<file path="src/rtl/alu_share_arbiter.sv">
// alu_share_arbiter: round-robin sequencer that lends one external
// combinational ALU to two requesters. Each operation is accepted over a
// request handshake, held on the ALU for LAT settle cycles, captured, and
// returned to its owner over a response handshake.
module alu_share_arbiter #(
  parameter int N   = 32,
  parameter int LAT = 1
) (
  input  logic         clk,
  input  logic         rst_n,
  input  logic         req_valid_0,
  input  logic         req_valid_1,
  output logic         req_ready_0,
  output logic         req_ready_1,
  input  logic [N-1:0] req_a_0,
  input  logic [N-1:0] req_a_1,
  input  logic [N-1:0] req_b_0,
  input  logic [N-1:0] req_b_1,
  input  logic [3:0]   req_cmd_0,
  input  logic [3:0]   req_cmd_1,
  output logic         rsp_valid_0,
  output logic         rsp_valid_1,
  input  logic         rsp_ready_0,
  input  logic         rsp_ready_1,
  output logic [N-1:0] rsp_z_0,
  output logic [N-1:0] rsp_z_1,
  output logic [N-1:0] alu_a,
  output logic [N-1:0] alu_b,
  output logic [3:0]   alu_cmd,
  input  logic [N-1:0] alu_z,
  output logic         busy,
  output logic         grant_id
);

  typedef enum logic [1:0] {
    IDLE = 2'd0,
    EXEC = 2'd1,
    RESP = 2'd2
  } state_t;

  localparam logic [3:0] LAT_LOAD = 4'(LAT - 1);

  state_t       r_state;
  state_t       w_next_state;
  logic         r_prio;
  logic         r_grant;
  logic [3:0]   r_cnt;
  logic [N-1:0] r_op_a;
  logic [N-1:0] r_op_b;
  logic [3:0]   r_op_cmd;
  logic [N-1:0] r_result;

  logic         w_winner;
  logic         w_accept;
  logic         w_capture;
  logic         w_rsp_done;

  // Arbitration: a lone requester always wins; on a tie the pointer decides.
  always_comb begin
    w_winner = 1'b0;
    if (req_valid_0 && req_valid_1) begin
      w_winner = r_prio;
    end else if (req_valid_1) begin
      w_winner = 1'b1;
    end
  end

  // Next-state logic and handshake strobes; all outputs default first.
  always_comb begin
    w_next_state = r_state;
    req_ready_0  = 1'b0;
    req_ready_1  = 1'b0;
    w_accept     = 1'b0;
    w_capture    = 1'b0;
    w_rsp_done   = 1'b0;
    case (r_state)
      IDLE: begin
        req_ready_0 = req_valid_0 && !w_winner;
        req_ready_1 = req_valid_1 && w_winner;
        if (req_valid_0 || req_valid_1) begin
          w_accept     = 1'b1;
          w_next_state = EXEC;
        end
      end
      EXEC: begin
        if (r_cnt == 4'd0) begin
          w_capture    = 1'b1;
          w_next_state = RESP;
        end
      end
      RESP: begin
        w_rsp_done = r_grant ? rsp_ready_1 : rsp_ready_0;
        if (w_rsp_done) begin
          w_next_state = IDLE;
        end
      end
      default: begin
        w_next_state = IDLE;
      end
    endcase
  end

  // State register.
  always_ff @(posedge clk or negedge rst_n) begin
    if (!rst_n) begin
      r_state <= IDLE;
    end else begin
      r_state <= w_next_state;
    end
  end

  // Operation registers, grant and priority pointer update only at acceptance.
  always_ff @(posedge clk or negedge rst_n) begin
    if (!rst_n) begin
      r_op_a   <= '0;
      r_op_b   <= '0;
      r_op_cmd <= 4'd0;
      r_grant  <= 1'b0;
      r_prio   <= 1'b0;
    end else if (w_accept) begin
      r_op_a   <= w_winner ? req_a_1   : req_a_0;
      r_op_b   <= w_winner ? req_b_1   : req_b_0;
      r_op_cmd <= w_winner ? req_cmd_1 : req_cmd_0;
      r_grant  <= w_winner;
      r_prio   <= ~w_winner;
    end
  end

  // Settle counter: loaded at acceptance, counts down while executing.
  always_ff @(posedge clk or negedge rst_n) begin
    if (!rst_n) begin
      r_cnt <= 4'd0;
    end else if (w_accept) begin
      r_cnt <= LAT_LOAD;
    end else if (r_state == EXEC && r_cnt != 4'd0) begin
      r_cnt <= r_cnt - 4'd1;
    end
  end

  // Result register samples the ALU on the last settle cycle.
  always_ff @(posedge clk or negedge rst_n) begin
    if (!rst_n) begin
      r_result <= '0;
    end else if (w_capture) begin
      r_result <= alu_z;
    end
  end

  assign alu_a       = r_op_a;
  assign alu_b       = r_op_b;
  assign alu_cmd     = r_op_cmd;
  assign busy        = (r_state != IDLE);
  assign grant_id    = r_grant;
  assign rsp_valid_0 = (r_state == RESP) && !r_grant;
  assign rsp_valid_1 = (r_state == RESP) && r_grant;
  assign rsp_z_0     = rsp_valid_0 ? r_result : '0;
  assign rsp_z_1     = rsp_valid_1 ? r_result : '0;

endmodule

</file>
<file path="config.mk">
export PLATFORM = ihp-sg13g2
export DESIGN_NAME = alu_share_arbiter
export DESIGN_NICKNAME = d
export VERILOG_FILES = /design/src/rtl/alu_share_arbiter.sv
export SDC_FILE = /design/constraint.sdc
export NUM_CORES = 1
export LEC_CHECK = 0
export ABC_CLOCK_PERIOD_IN_PS = 860
export BUFFER_PORTS_ARGS = -buffer_cell sg13g2_buf_1
export CAP_MARGIN = 20
export CORE_MARGIN = 22
export CORE_UTILIZATION = 44
export DETAILED_ROUTE_END_ITERATION = 16
export HOLD_SLACK_MARGIN = 0.15
export MAX_ROUTING_LAYER = Metal4
export PLACE_DENSITY = 0.81
export SYNTH_ARGS = -nofsm -noshare
export SYNTH_HDL_FRONTEND = slang
export SYNTH_SLANG_ARGS = --single-unit
</file>
<file path="constraint.sdc">
create_clock -name clk -period 0.86 [get_ports clk]
set_input_delay 0.086 -clock clk [delete_from_list [all_inputs] [get_ports clk]]
set_output_delay 0.086 -clock clk [all_outputs]
set_load 0.01 [all_outputs]
</file>
<file path="ihp-sg13g2_excerpts/config.mk">
# Some lines of ihp-sg13g2/config.mk
# The design's config.mk overrides what is set with ?=.
export DONT_USE_CELLS += \
sg13g2_lgcp_1 \
sg13g2_sighold \
sg13g2_slgcp_1 \
sg13g2_dfrbp_2
export CORE_MARGIN ?= 17.5
export PLACE_DENSITY ?= 0.65
export MIN_ROUTING_LAYER    ?= Metal2
export MAX_ROUTING_LAYER    ?= Metal5
</file>
<file path="ihp-sg13g2_excerpts/tech.lef">
# Some lines of ihp-sg13g2/lef/sg13g2_tech.lef
LAYER Metal1
  TYPE ROUTING ;
  DIRECTION HORIZONTAL ;
  PITCH 0.42 ;
  WIDTH 0.16 ;
END Metal1
LAYER Metal2
  TYPE ROUTING ;
  DIRECTION VERTICAL ;
  PITCH 0.48 ;
  WIDTH 0.20 ;
END Metal2
LAYER Metal3
  TYPE ROUTING ;
  DIRECTION HORIZONTAL ;
  PITCH 0.42 ;
  WIDTH 0.20 ;
END Metal3
LAYER Metal4
  TYPE ROUTING ;
  DIRECTION VERTICAL ;
  PITCH 0.48 ;
  WIDTH 0.20 ;
END Metal4
LAYER Metal5
  TYPE ROUTING ;
  DIRECTION HORIZONTAL ;
  PITCH 0.42 ;
  WIDTH 0.20 ;
END Metal5
# Some lines of ihp-sg13g2/lef/sg13g2_stdcell.lef
SITE CoreSite
  CLASS CORE ;
  SIZE 0.48 BY 3.78 ;
END CoreSite
</file>
<file path="ihp-sg13g2_excerpts/setRC.tcl">
# Some lines of ihp-sg13g2/setRC.tcl
# Resistance in kohm and capacitance in pF, per um of wire. Final timing uses extracted values instead.
set_layer_rc -layer Metal2 -resistance 2.53519E-03 -capacitance 1.69121E-04
set_layer_rc -layer Metal3 -resistance 1.54329E-03 -capacitance 1.82832E-04
set_layer_rc -layer Metal4 -resistance 6.31424E-04 -capacitance 1.66454E-04
set_layer_rc -layer Metal5 -resistance 6.84051E-04 -capacitance 8.57431E-05
set_wire_rc -signal -resistance 2.07259E-03 -capacitance 1.73072E-04
set_wire_rc -clock -resistance 2.48603E-03 -capacitance 1.44812E-04
</file>
<file path="ihp-sg13g2_excerpts/cells.lib">
/* Parts of the Liberty data used for synthesis and timing (excerpt, values as in the source).
   Cells: for some kinds of gate, the type with the most instances after synthesis. Some cells of
   the worst setup path after layout are included. Delay tables are given for some arcs of that
   path, cut to the rows and columns near its slews and loads. Further tables are examples, with
   their first few index points only. Other cells, attributes and tables are omitted. */
/* ihp-sg13g2/lib/sg13g2_stdcell_typ_1p20V_25C.lib */
library (sg13g2_stdcell_typ_1p20V_25C) {
  delay_model : table_lookup;
  capacitive_load_unit (1,pf);
  leakage_power_unit : "1pW";
  time_unit : "1ns";
  voltage_unit : "1V";
  nom_temperature : 25;
  nom_voltage : 1.2;
  operating_conditions (sg13g2_stdcell_typ_1p20V_25C) {
    process : 1;
    temperature : 25;
    voltage : 1.2;
  }
  power_lut_template (POWER_7x7ds1) {
    variable_1 : input_transition_time;
    variable_2 : total_output_net_capacitance;
  }
  lu_table_template (TIMING_DELAY_7x7ds1) {
    variable_1 : input_net_transition;
    variable_2 : total_output_net_capacitance;
  }
  power_lut_template (passive_POWER_7x1ds1) {
    variable_1 : input_transition_time;
  }
  cell (sg13g2_and2_1) {
    area : 9.072;
    cell_leakage_power : 137.61;
    pin (X) {
      direction : "output";
      function : "(A*B)";
      max_capacitance : 0.3;
      timing () {
        related_pin : "B";
        timing_sense : positive_unate;
        timing_type : combinational;
        cell_rise (TIMING_DELAY_7x7ds1) {
          index_1 ("0.0186, 0.0966, 0.174");
          index_2 ("0.001, 0.0234");
          values ( \
            "0.0708644, 0.139707", \
            "0.101782, 0.171414", \
            "0.12286, 0.19369" \
          );
        }
      }
    }
    pin (A) {
      direction : "input";
      capacitance : 0.00254256;
      rise_capacitance : 0.00254437;
      fall_capacitance : 0.00254074;
    }
    pin (B) {
      direction : "input";
      capacitance : 0.00253612;
      rise_capacitance : 0.0025895;
      fall_capacitance : 0.00248274;
    }
  }
  cell (sg13g2_buf_8) {
    area : 23.5872;
    pin (X) {
      direction : "output";
      function : "A";
      max_capacitance : 2.4;
      timing () {
        related_pin : "A";
        timing_sense : positive_unate;
        timing_type : combinational;
        cell_rise (TIMING_DELAY_7x7ds1) {
          index_1 ("0.0186, 0.0966, 0.174, 0.3294");
          index_2 ("0.001, 0.1872, 0.312");
          values ( \
            "0.0558704, 0.128711, 0.172578", \
            "0.0936785, 0.167695, 0.211413", \
            "0.118276, 0.194256, 0.23788", \
            "0.153844, 0.234287, 0.277558" \
          );
        }
      }
    }
    pin (A) {
      direction : "input";
      capacitance : 0.00856578;
      rise_capacitance : 0.00870885;
      fall_capacitance : 0.00842272;
    }
  }
  cell (sg13g2_dfrbpq_1) {
    area : 48.9888;
    cell_leakage_power : 510.516;
    pin (Q) {
      direction : "output";
      function : "IQ";
      max_capacitance : 0.3;
    }
    pin (CLK) {
      direction : "input";
      capacitance : 0.00276968;
      rise_capacitance : 0.00296935;
      fall_capacitance : 0.00253673;
      internal_power () {
        rise_power (passive_POWER_7x1ds1) {
          index_1 ("0.0186, 0.0966");
          values ( \
            "0.0110468, 0.0106605" \
          );
        }
      }
    }
    pin (D) {
      direction : "input";
      capacitance : 0.00141962;
      rise_capacitance : 0.00140953;
      fall_capacitance : 0.00142972;
    }
    pin (RESET_B) {
      direction : "input";
      capacitance : 0.00508666;
      rise_capacitance : 0.00509659;
      fall_capacitance : 0.00507838;
    }
    ff (IQ,IQN) {
      clear : "RESET_B'";
      clocked_on : "CLK";
      next_state : "D";
    }
  }
  cell (sg13g2_dfrbpq_2) {
    area : 50.8032;
    pin (Q) {
      direction : "output";
      function : "IQ";
      max_capacitance : 0.6;
      timing () {
        related_pin : "CLK";
        timing_sense : non_unate;
        timing_type : rising_edge;
        cell_fall (TIMING_DELAY_7x7ds1) {
          index_1 ("0.0186, 0.0966");
          index_2 ("0.001, 0.0468, 0.078");
          values ( \
            "0.166796, 0.229169, 0.264228", \
            "0.204373, 0.266674, 0.301771" \
          );
        }
      }
    }
    pin (CLK) {
      direction : "input";
      capacitance : 0.00277906;
      rise_capacitance : 0.00297907;
      fall_capacitance : 0.00254571;
    }
    pin (D) {
      direction : "input";
      capacitance : 0.00142328;
      rise_capacitance : 0.00141333;
      fall_capacitance : 0.00143324;
    }
    pin (RESET_B) {
      direction : "input";
      capacitance : 0.00513072;
      rise_capacitance : 0.00514108;
      fall_capacitance : 0.00512209;
    }
    ff (IQ,IQN) {
      clear : "RESET_B'";
      clocked_on : "CLK";
      next_state : "D";
    }
  }
  cell (sg13g2_nand2b_2) {
    area : 14.5152;
    pin (Y) {
      direction : "output";
      function : "!(!A_N*B)";
      max_capacitance : 0.6;
      timing () {
        related_pin : "A_N";
        timing_sense : positive_unate;
        timing_type : combinational;
        cell_fall (TIMING_DELAY_7x7ds1) {
          index_1 ("0.0186, 0.0966, 0.174");
          index_2 ("0.001, 0.0468");
          values ( \
            "0.0842136, 0.188233", \
            "0.122387, 0.226631", \
            "0.148539, 0.254066" \
          );
        }
      }
    }
    pin (A_N) {
      direction : "input";
      capacitance : 0.00219968;
      rise_capacitance : 0.00223209;
      fall_capacitance : 0.00216728;
    }
    pin (B) {
      direction : "input";
      capacitance : 0.00561566;
      rise_capacitance : 0.00570838;
      fall_capacitance : 0.00552294;
    }
  }
  cell (sg13g2_nand4_1) {
    area : 10.8864;
    cell_leakage_power : 91.5718;
    pin (Y) {
      direction : "output";
      function : "!(A*B*C*D)";
      max_capacitance : 0.3;
      internal_power () {
        related_pin : "D";
        rise_power (POWER_7x7ds1) {
          index_1 ("0.0186, 0.0966");
          index_2 ("0.001, 0.0234, 0.039");
          values ( \
            "0.00263713, 0.00259477, 0.00259175", \
            "0.00240867, 0.00250077, 0.00244315" \
          );
        }
      }
    }
    pin (A) {
      direction : "input";
      capacitance : 0.00287103;
      rise_capacitance : 0.00290247;
      fall_capacitance : 0.00283958;
    }
    pin (B) {
      direction : "input";
      capacitance : 0.00301034;
      rise_capacitance : 0.00310698;
      fall_capacitance : 0.00291369;
    }
    pin (C) {
      direction : "input";
      capacitance : 0.00302907;
      rise_capacitance : 0.00313842;
      fall_capacitance : 0.00291972;
    }
    pin (D) {
      direction : "input";
      capacitance : 0.00299934;
      rise_capacitance : 0.00312127;
      fall_capacitance : 0.00287742;
    }
  }
  cell (sg13g2_nor2_2) {
    area : 10.8864;
    pin (Y) {
      direction : "output";
      function : "!(A+B)";
      max_capacitance : 0.3;
      timing () {
        related_pin : "B";
        timing_sense : negative_unate;
        timing_type : combinational;
        cell_rise (TIMING_DELAY_7x7ds1) {
          index_1 ("0.0186, 0.0966, 0.174");
          index_2 ("0.001, 0.0234");
          values ( \
            "0.0310609, 0.0993172", \
            "0.0515849, 0.133242", \
            "0.062146, 0.161613" \
          );
        }
      }
    }
    pin (A) {
      direction : "input";
      capacitance : 0.00580332;
      rise_capacitance : 0.0057576;
      fall_capacitance : 0.00584904;
    }
    pin (B) {
      direction : "input";
      capacitance : 0.00560432;
      rise_capacitance : 0.00575112;
      fall_capacitance : 0.00545751;
    }
  }
  cell (sg13g2_o21ai_1) {
    area : 9.072;
    cell_leakage_power : 126.64;
    pin (Y) {
      direction : "output";
      function : "!((A1+A2)*B1)";
      max_capacitance : 0.3;
    }
    pin (A1) {
      direction : "input";
      capacitance : 0.00337155;
      rise_capacitance : 0.00346418;
      fall_capacitance : 0.00327892;
    }
    pin (A2) {
      direction : "input";
      capacitance : 0.0033406;
      rise_capacitance : 0.00352754;
      fall_capacitance : 0.00315366;
    }
    pin (B1) {
      direction : "input";
      capacitance : 0.00320963;
      rise_capacitance : 0.00329962;
      fall_capacitance : 0.00311964;
    }
  }
}
</file>
## Word-level counts from Yosys, hierarchy flattened

Index checks and enable logic that the tools add are counted.

| word-level totals | value |
|---|---|
| word-level logic and storage cells | 50 |
| output and inout bits | 138 |
| input port bits | 174 |
| register bits | 108 |

| cells by class | value |
|---|---|
| eq/ne operators | 5 |
| bitwise operators | 1 |
| add/subtract/negate cells | 1 |
| multiplexer cells | 20 |
| reductions and logical operators | 15 |

Operators by type and width:

| kind | number |
|---|---|
| 32-bit two-way mux | 4 |
| 4-bit two-way mux | 3 |
| 1-bit two-way mux | 9 |
| 1-bit logical AND | 6 |
| 2-bit two-way mux | 3 |
| 2-bit != test (second input constant) | 3 |
| 2-bit one-hot mux with 3 select lines | 1 |
| 4-bit logical NOT | 1 |
| 2-bit nonzero test | 2 |
| 4-bit nonzero test | 1 |
| 4-bit by 1-bit subtractor with 4-bit output (second input constant) | 1 |
| 3-bit AND reduction | 1 |
| 2-bit by 1-bit == test with 1-bit output (second input constant) | 1 |
| 2-bit == test (second input constant) | 1 |
| 1-bit logical NOT | 2 |
| 2-bit logical NOT | 1 |
| 1-bit logical OR | 1 |
| 1-bit inverter | 1 |

## Logic depth before layout (Yosys ltp)

| logic depth | value |
|---|---|
| depth in word-level cells | 5 |
| depth in mapped cells | 7 |
| mapped depth without buffers | 4 |

## Worst setup path after synthesis

OpenSTA, ideal clock, no wires.

| path | value |
|---|---|
| kind | reg2reg |
| start point | reg r_state[1] |
| end point | reg r_result[10] |
| buffers on the path | 3 |
| period minus slack after synthesis | 0.905 ns |
| data required time | 0.742 ns |
| slack | -0.045 ns |
| cell stages (with the launch flop) | 7 |
| library setup time | 0.118 ns |
| arrival | 0.788 ns |
| cells stage by stage | dfrbpq_1 nand2b_2 buf_8 nand2b_2 buf_8 buf_16 mux2_1 |

| on the way | value |
|---|---|
| cells in the longest elaborated chain, start to end | 2 |

Ends and longest elaborated chain:

| element | RTL line | RTL |
|---|---|---|
| start: declaration | 43 | `state_t r_state;` |
| start signal: assignment | 108 | `r_state <= w_next_state;` |
| 2-bit by 1-bit == test with 1-bit output | 76 | `case (r_state)` |
| 1-bit two-way mux | 76 |  |
| end signal: assignment | 145 | `r_result <= alu_z;` |
| end: declaration | 51 | `logic [N-1:0] r_result;` |

No other way between the ends.
A chain may end at the register's enable or synchronous reset.

## Final worst setup path

| path | value |
|---|---|
| start point | reg r_state[0] |
| end point | out rsp_z_0[9] |

| on the way | value |
|---|---|
| cells in the longest elaborated chain, start to end | 3 |

Ends and longest elaborated chain:

| element | RTL line | RTL |
|---|---|---|
| 2-bit == test | n/a |  |
| 1-bit logical AND | 154 | `assign rsp_valid_0 = (r_state == RESP) && !r_grant;` |
| 32-bit two-way mux | 156 | `assign rsp_z_0 = rsp_valid_0 ? r_result : '0;` |
| end: declaration | 25 | `output logic [N-1:0] rsp_z_0,` |

No other way between the ends.

## Cells and area after synthesis, for the excerpt's cell types

Instances and area:

| library cell | number | total area (um^2) |
|---|---|---|
| dfrbpq_1 | 108 | 5290.8 |
| and2_1 | 89 | 807.4 |
| nand4_1 | 86 | 936.2 |
| o21ai_1 | 73 | 662.3 |
| buf_8 | 13 | 306.6 |
| nand2b_2 | 3 | 43.5 |
| nor2_2 | 3 | 32.7 |
| other types (23) | 241 | 2711.6 |
| all cells | 616 | 10791.1 |

## Slew, load and delay along the final worst setup path

With extracted wires. A load is pins plus wire; the timer also models wire resistance, so a delay can differ from the table's value at that load.

| start of the path | value |
|---|---|
| kind | reg2out |
| launch clock arrival | 0.2939 ns |

Arc by arc:

| library cell | arc | edge in and out | wire delay to the input (ns) | input slew (ns) | load (pF) | cell delay (ns) | arrival at the output (ns) |
|---|---|---|---|---|---|---|---|
| dfrbpq_2 | CLK -> Q | rise -> fall | 0.0000 | 0.0309 | 0.0122 | 0.1879 | 0.4818 |
| nand2b_2 | A_N -> Y | fall -> fall | 0.0000 | 0.0320 | 0.0158 | 0.1244 | 0.6062 |
| nor2_2 | B -> Y | fall -> rise | 0.0001 | 0.0599 | 0.0208 | 0.1083 | 0.7147 |
| buf_8 | A -> X | rise -> rise | 0.0001 | 0.1050 | 0.0532 | 0.1165 | 0.8312 |
| buf_8 | A -> X | rise -> rise | 0.0014 | 0.0416 | 0.0258 | 0.0768 | 0.9094 |
| and2_1 | B -> X | rise -> rise | 0.0002 | 0.0267 | 0.0150 | 0.1171 | 1.0266 |
| buf_2 | A -> X | rise -> rise | 0.0004 | 0.0722 | 0.0195 | 0.1102 | 1.1371 |

| end of the path | value |
|---|---|
| arrival | 1.1378 ns |
| data required time | 0.7740 ns |
| slack | -0.3638 ns |

==> flow_summary.ini <==
[outcome]
status = finished with violations
violations = fanout limit, setup timing

[floorplanning]
placeableCoreArea_mm2 = 0.0243
die_x_um = 201
die_h_um = 201
initial_core_util_pct = 44.5
ioPinCount = 312
core.rowCount = 41
nWellTaps = 0
die-area_mm2 = 0.0402

[yosys]
synth_most_common_cell = sg13g2_dfrbpq_1
syn_nets = 790
synth_area_leaders = sg13g2_dfrbpq_1 49%, sg13g2_nand4_1 8.7%, sg13g2_and2_1 7.5%, sg13g2_o21ai_1 6.1%, sg13g2_mux2_1 4.9%
syn_area_per_cell_um2 = 17.5
synthCells = 616
synthFlopType = sg13g2_dfrbpq_1
synthesis.yosys.warnings = 1
yosysTopAreaCell = sg13g2_dfrbpq_1
netlist_top_cells_count = 108 x sg13g2_dfrbpq_1, 89 x sg13g2_and2_1, 86 x sg13g2_nand4_1
ys_seq_area_share_pct = 49.0
netlist_area_mm2 = 0.0108
ys_ff_latch = 108
yosysUniqueCellTypes = 30
synth.top_cell.area_share_pct = 49.0

[power]
power_density_mw_per_mm2 = 1520
max-vdd-ir-drop_mv = 13.4
switching_part_of_the_total_pct = 29.0
p_leak_nw = 553
switching_power_mw = 8.76
relative_contribution_of_combinational_cells_to_total_power_pct = 48.0
internal_cell_power_mw = 21.5
p_clk_share_pct = 14.9
p_seq_share_pct = 37.1

[setup_path]
worstSetupEndpointType = primary output
cp_max_fo = 5
worstReg2RegStart = r_state[1]
startpoint = r_state[0]
worst-r2r-cell-count = 10
r2r_setup_slack_ps = -300
timing_worst_setup_path_type = reg -> out
crit-reg2reg-capture = alu_b[19]
critPathRequiredTime_ps = 770
worst_setup_path_endpoint = rsp_z_0[9]
cp.arrival_ps = 1140
worst_setup_path_start_kind = register

[timing]
slew_headroom_pct = 86.1
final.hold.worst_slack_ps = 197
fmax_ghz = 0.817
fin_tns_setup_ps = -41230
grt_setup_unrepaired = yes
final.setup_skew_ps = 3.55
min_period_ps = 1220
period_share_pct = 142
tightest_slew_ps = 350
final.setup.worst_slack_ps = -364
timing_max_transition_violations_final = 0
fanout_violations = 1
total_setup_violations_reported_at_the_end_of_the_flow = 177
final-hold-violation-count = 0

[min_path]
min-delay-path-class = in -> reg

[clocking]
h-tree-depth = 4
clkSlewWorstSetupHoldPaths_ps = 30
clkLatencyLatePin_ps = 300
tritoncts = built
tritoncts_num_sinks = 108
clock_tree.root_cell = sg13g2_buf_8
cts_made_buffers = 17
deepest_clock_path_buffer_count = 2

[layout]
area.growth.synth_to_final_pct = 84.0
fraction_of_layout_cells_with_a_size_suffix_above_1_pct = 18.9
finalNetCount = 1419
layout.filler_cells = 735
insertedDiodeCount = 0
area_taken_by_multi_input_logic_gates_mm2 = 0.00439
final-instance-count-excl-fill = 1258
postLayoutCoreUtil_pct = 81.9
seq_area_mm2 = 0.00530

[route]
drt-metal2-wl_um = 23400
detail_route.iter0.violations = 881
pre_antenna_drt_iters = 5
top_layer = Metal4
drt-vias-per-instance = 6.59
detail_route.wirelength_um = 46200
post-route-drc-count = 0
ant_nets = 0
wl_per_cell_um = 36.7
metal3_length_um = 18200
metal4_wirelength_um = 4560
vias = 8286

[place]
finalWeightedCongestion = 0.804
hpwlAfterDp_um = 26200
numPlacedInstances = 1022
port_buf_inserts = 311

[global_route]
grt.overflow.total = 0
grt_usage_pct = 20.6
global_route_wire_length_before_repair_um = 65900
first_global_vias = 8089
initial_antenna_violation_count = 0
pin_count_of_the_biggest_net_entering_global_routing = 17

[run]
max-cap-violations = 0
area by class of cell:
class | instances | share of cell area, %
multi-input combinational | 405 | 22.1
inverter | 30 | 0.904
timing repair buffer | 683 | 46.1
clock inverter | 4 | 0.110
sequential | 108 | 26.7
clock buffer | 28 | 4.17
stage by stage:
step	power [mW]	cell area [µm²]	setup slack (ps)
after floorplan	16.2	10800	-37.6
after global placement	19.8	14300	-79.8
after detailed placement	20.0	14300	-119
after CTS	28.9	19600	-323
after global routing	31.3	19900	-430
final	30.3	19900	-364
critical path, cell delays in order (launching register included):
cell,delay [ps]
sg13g2_dfrbpq_2,190
sg13g2_nand2b_2,120
sg13g2_nor2_2,110
sg13g2_buf_8,120
sg13g2_buf_8,80
sg13g2_and2_1,120
sg13g2_buf_2,110
how the worst min path moves through the flow:
stage                  from  slack [ps]    endpoint  cells past startpoint
2_1_floorplan         rst_n         180    alu_a[0]                      0
3_5_place_dp     req_a_0[4]         260    alu_a[4]                      3
3_3_place_gp   req_cmd_0[3]         260  alu_cmd[3]                      3
4_1_cts         req_valid_0         150   alu_b[11]                      4
5_1_grt         req_b_1[26]         210   alu_b[26]                      4
6_report        req_b_1[26]         200   alu_b[26]                      4
sequential cells by signal (all words and copies together), names as in the netlist:
signal and count:
r_prio 1, alu_a 32, r_cnt 4, alu_b 32, r_state 2, grant_id 1, r_result 32, alu_cmd 4
cells by family after synthesis:
group / synth area share [%]
buffers and inverters: 10.6
muxes: 5.43
AOI/OAI and AO/OA: 12.4
and+or+nand+nor: 22.5
DFF: 49.0
cell usage in the layout, fill, tap and decap left out, types with 44 or more instances in the layout:
cell type,count
sg13g2_and2_1,88
sg13g2_buf_1,328
sg13g2_buf_16,54
sg13g2_buf_2,88
sg13g2_buf_8,60
sg13g2_dfrbpq_1,105
sg13g2_dlygate4sd3_1,169
sg13g2_nand3_1,44
sg13g2_nand4_1,86
sg13g2_o21ai_1,73
power groups by stage:
stage                     Sequential [mW]  Clock, mW  Combinational (mW)
final                                11.2       4.52                14.5
after global routing                 11.3       4.70                15.2
after CTS                            11.0       4.50                13.4
after detailed placement             11.0          0                8.95
after global placement               11.0          0                8.80
after floorplan                      11.2          0                5.01
timing repair:
action / in CTS / in global routing
endpoints found under the setup margin: 172 / 177
pin swaps: 143 / 51
setup buffers: 32 / 9
hold buffers: 169 / 0
endpoints found under the hold margin: 101 / 0
resized for setup: 207 / 19
routing by layer:
metal	track usage [%]	up-vias
Metal4	2.05	0
Metal1	-	3628
Metal3	20.6	658
Metal2	39.3	4000
Metal5	-	-
No activity file was read; power rests on OpenSTA's default activity.
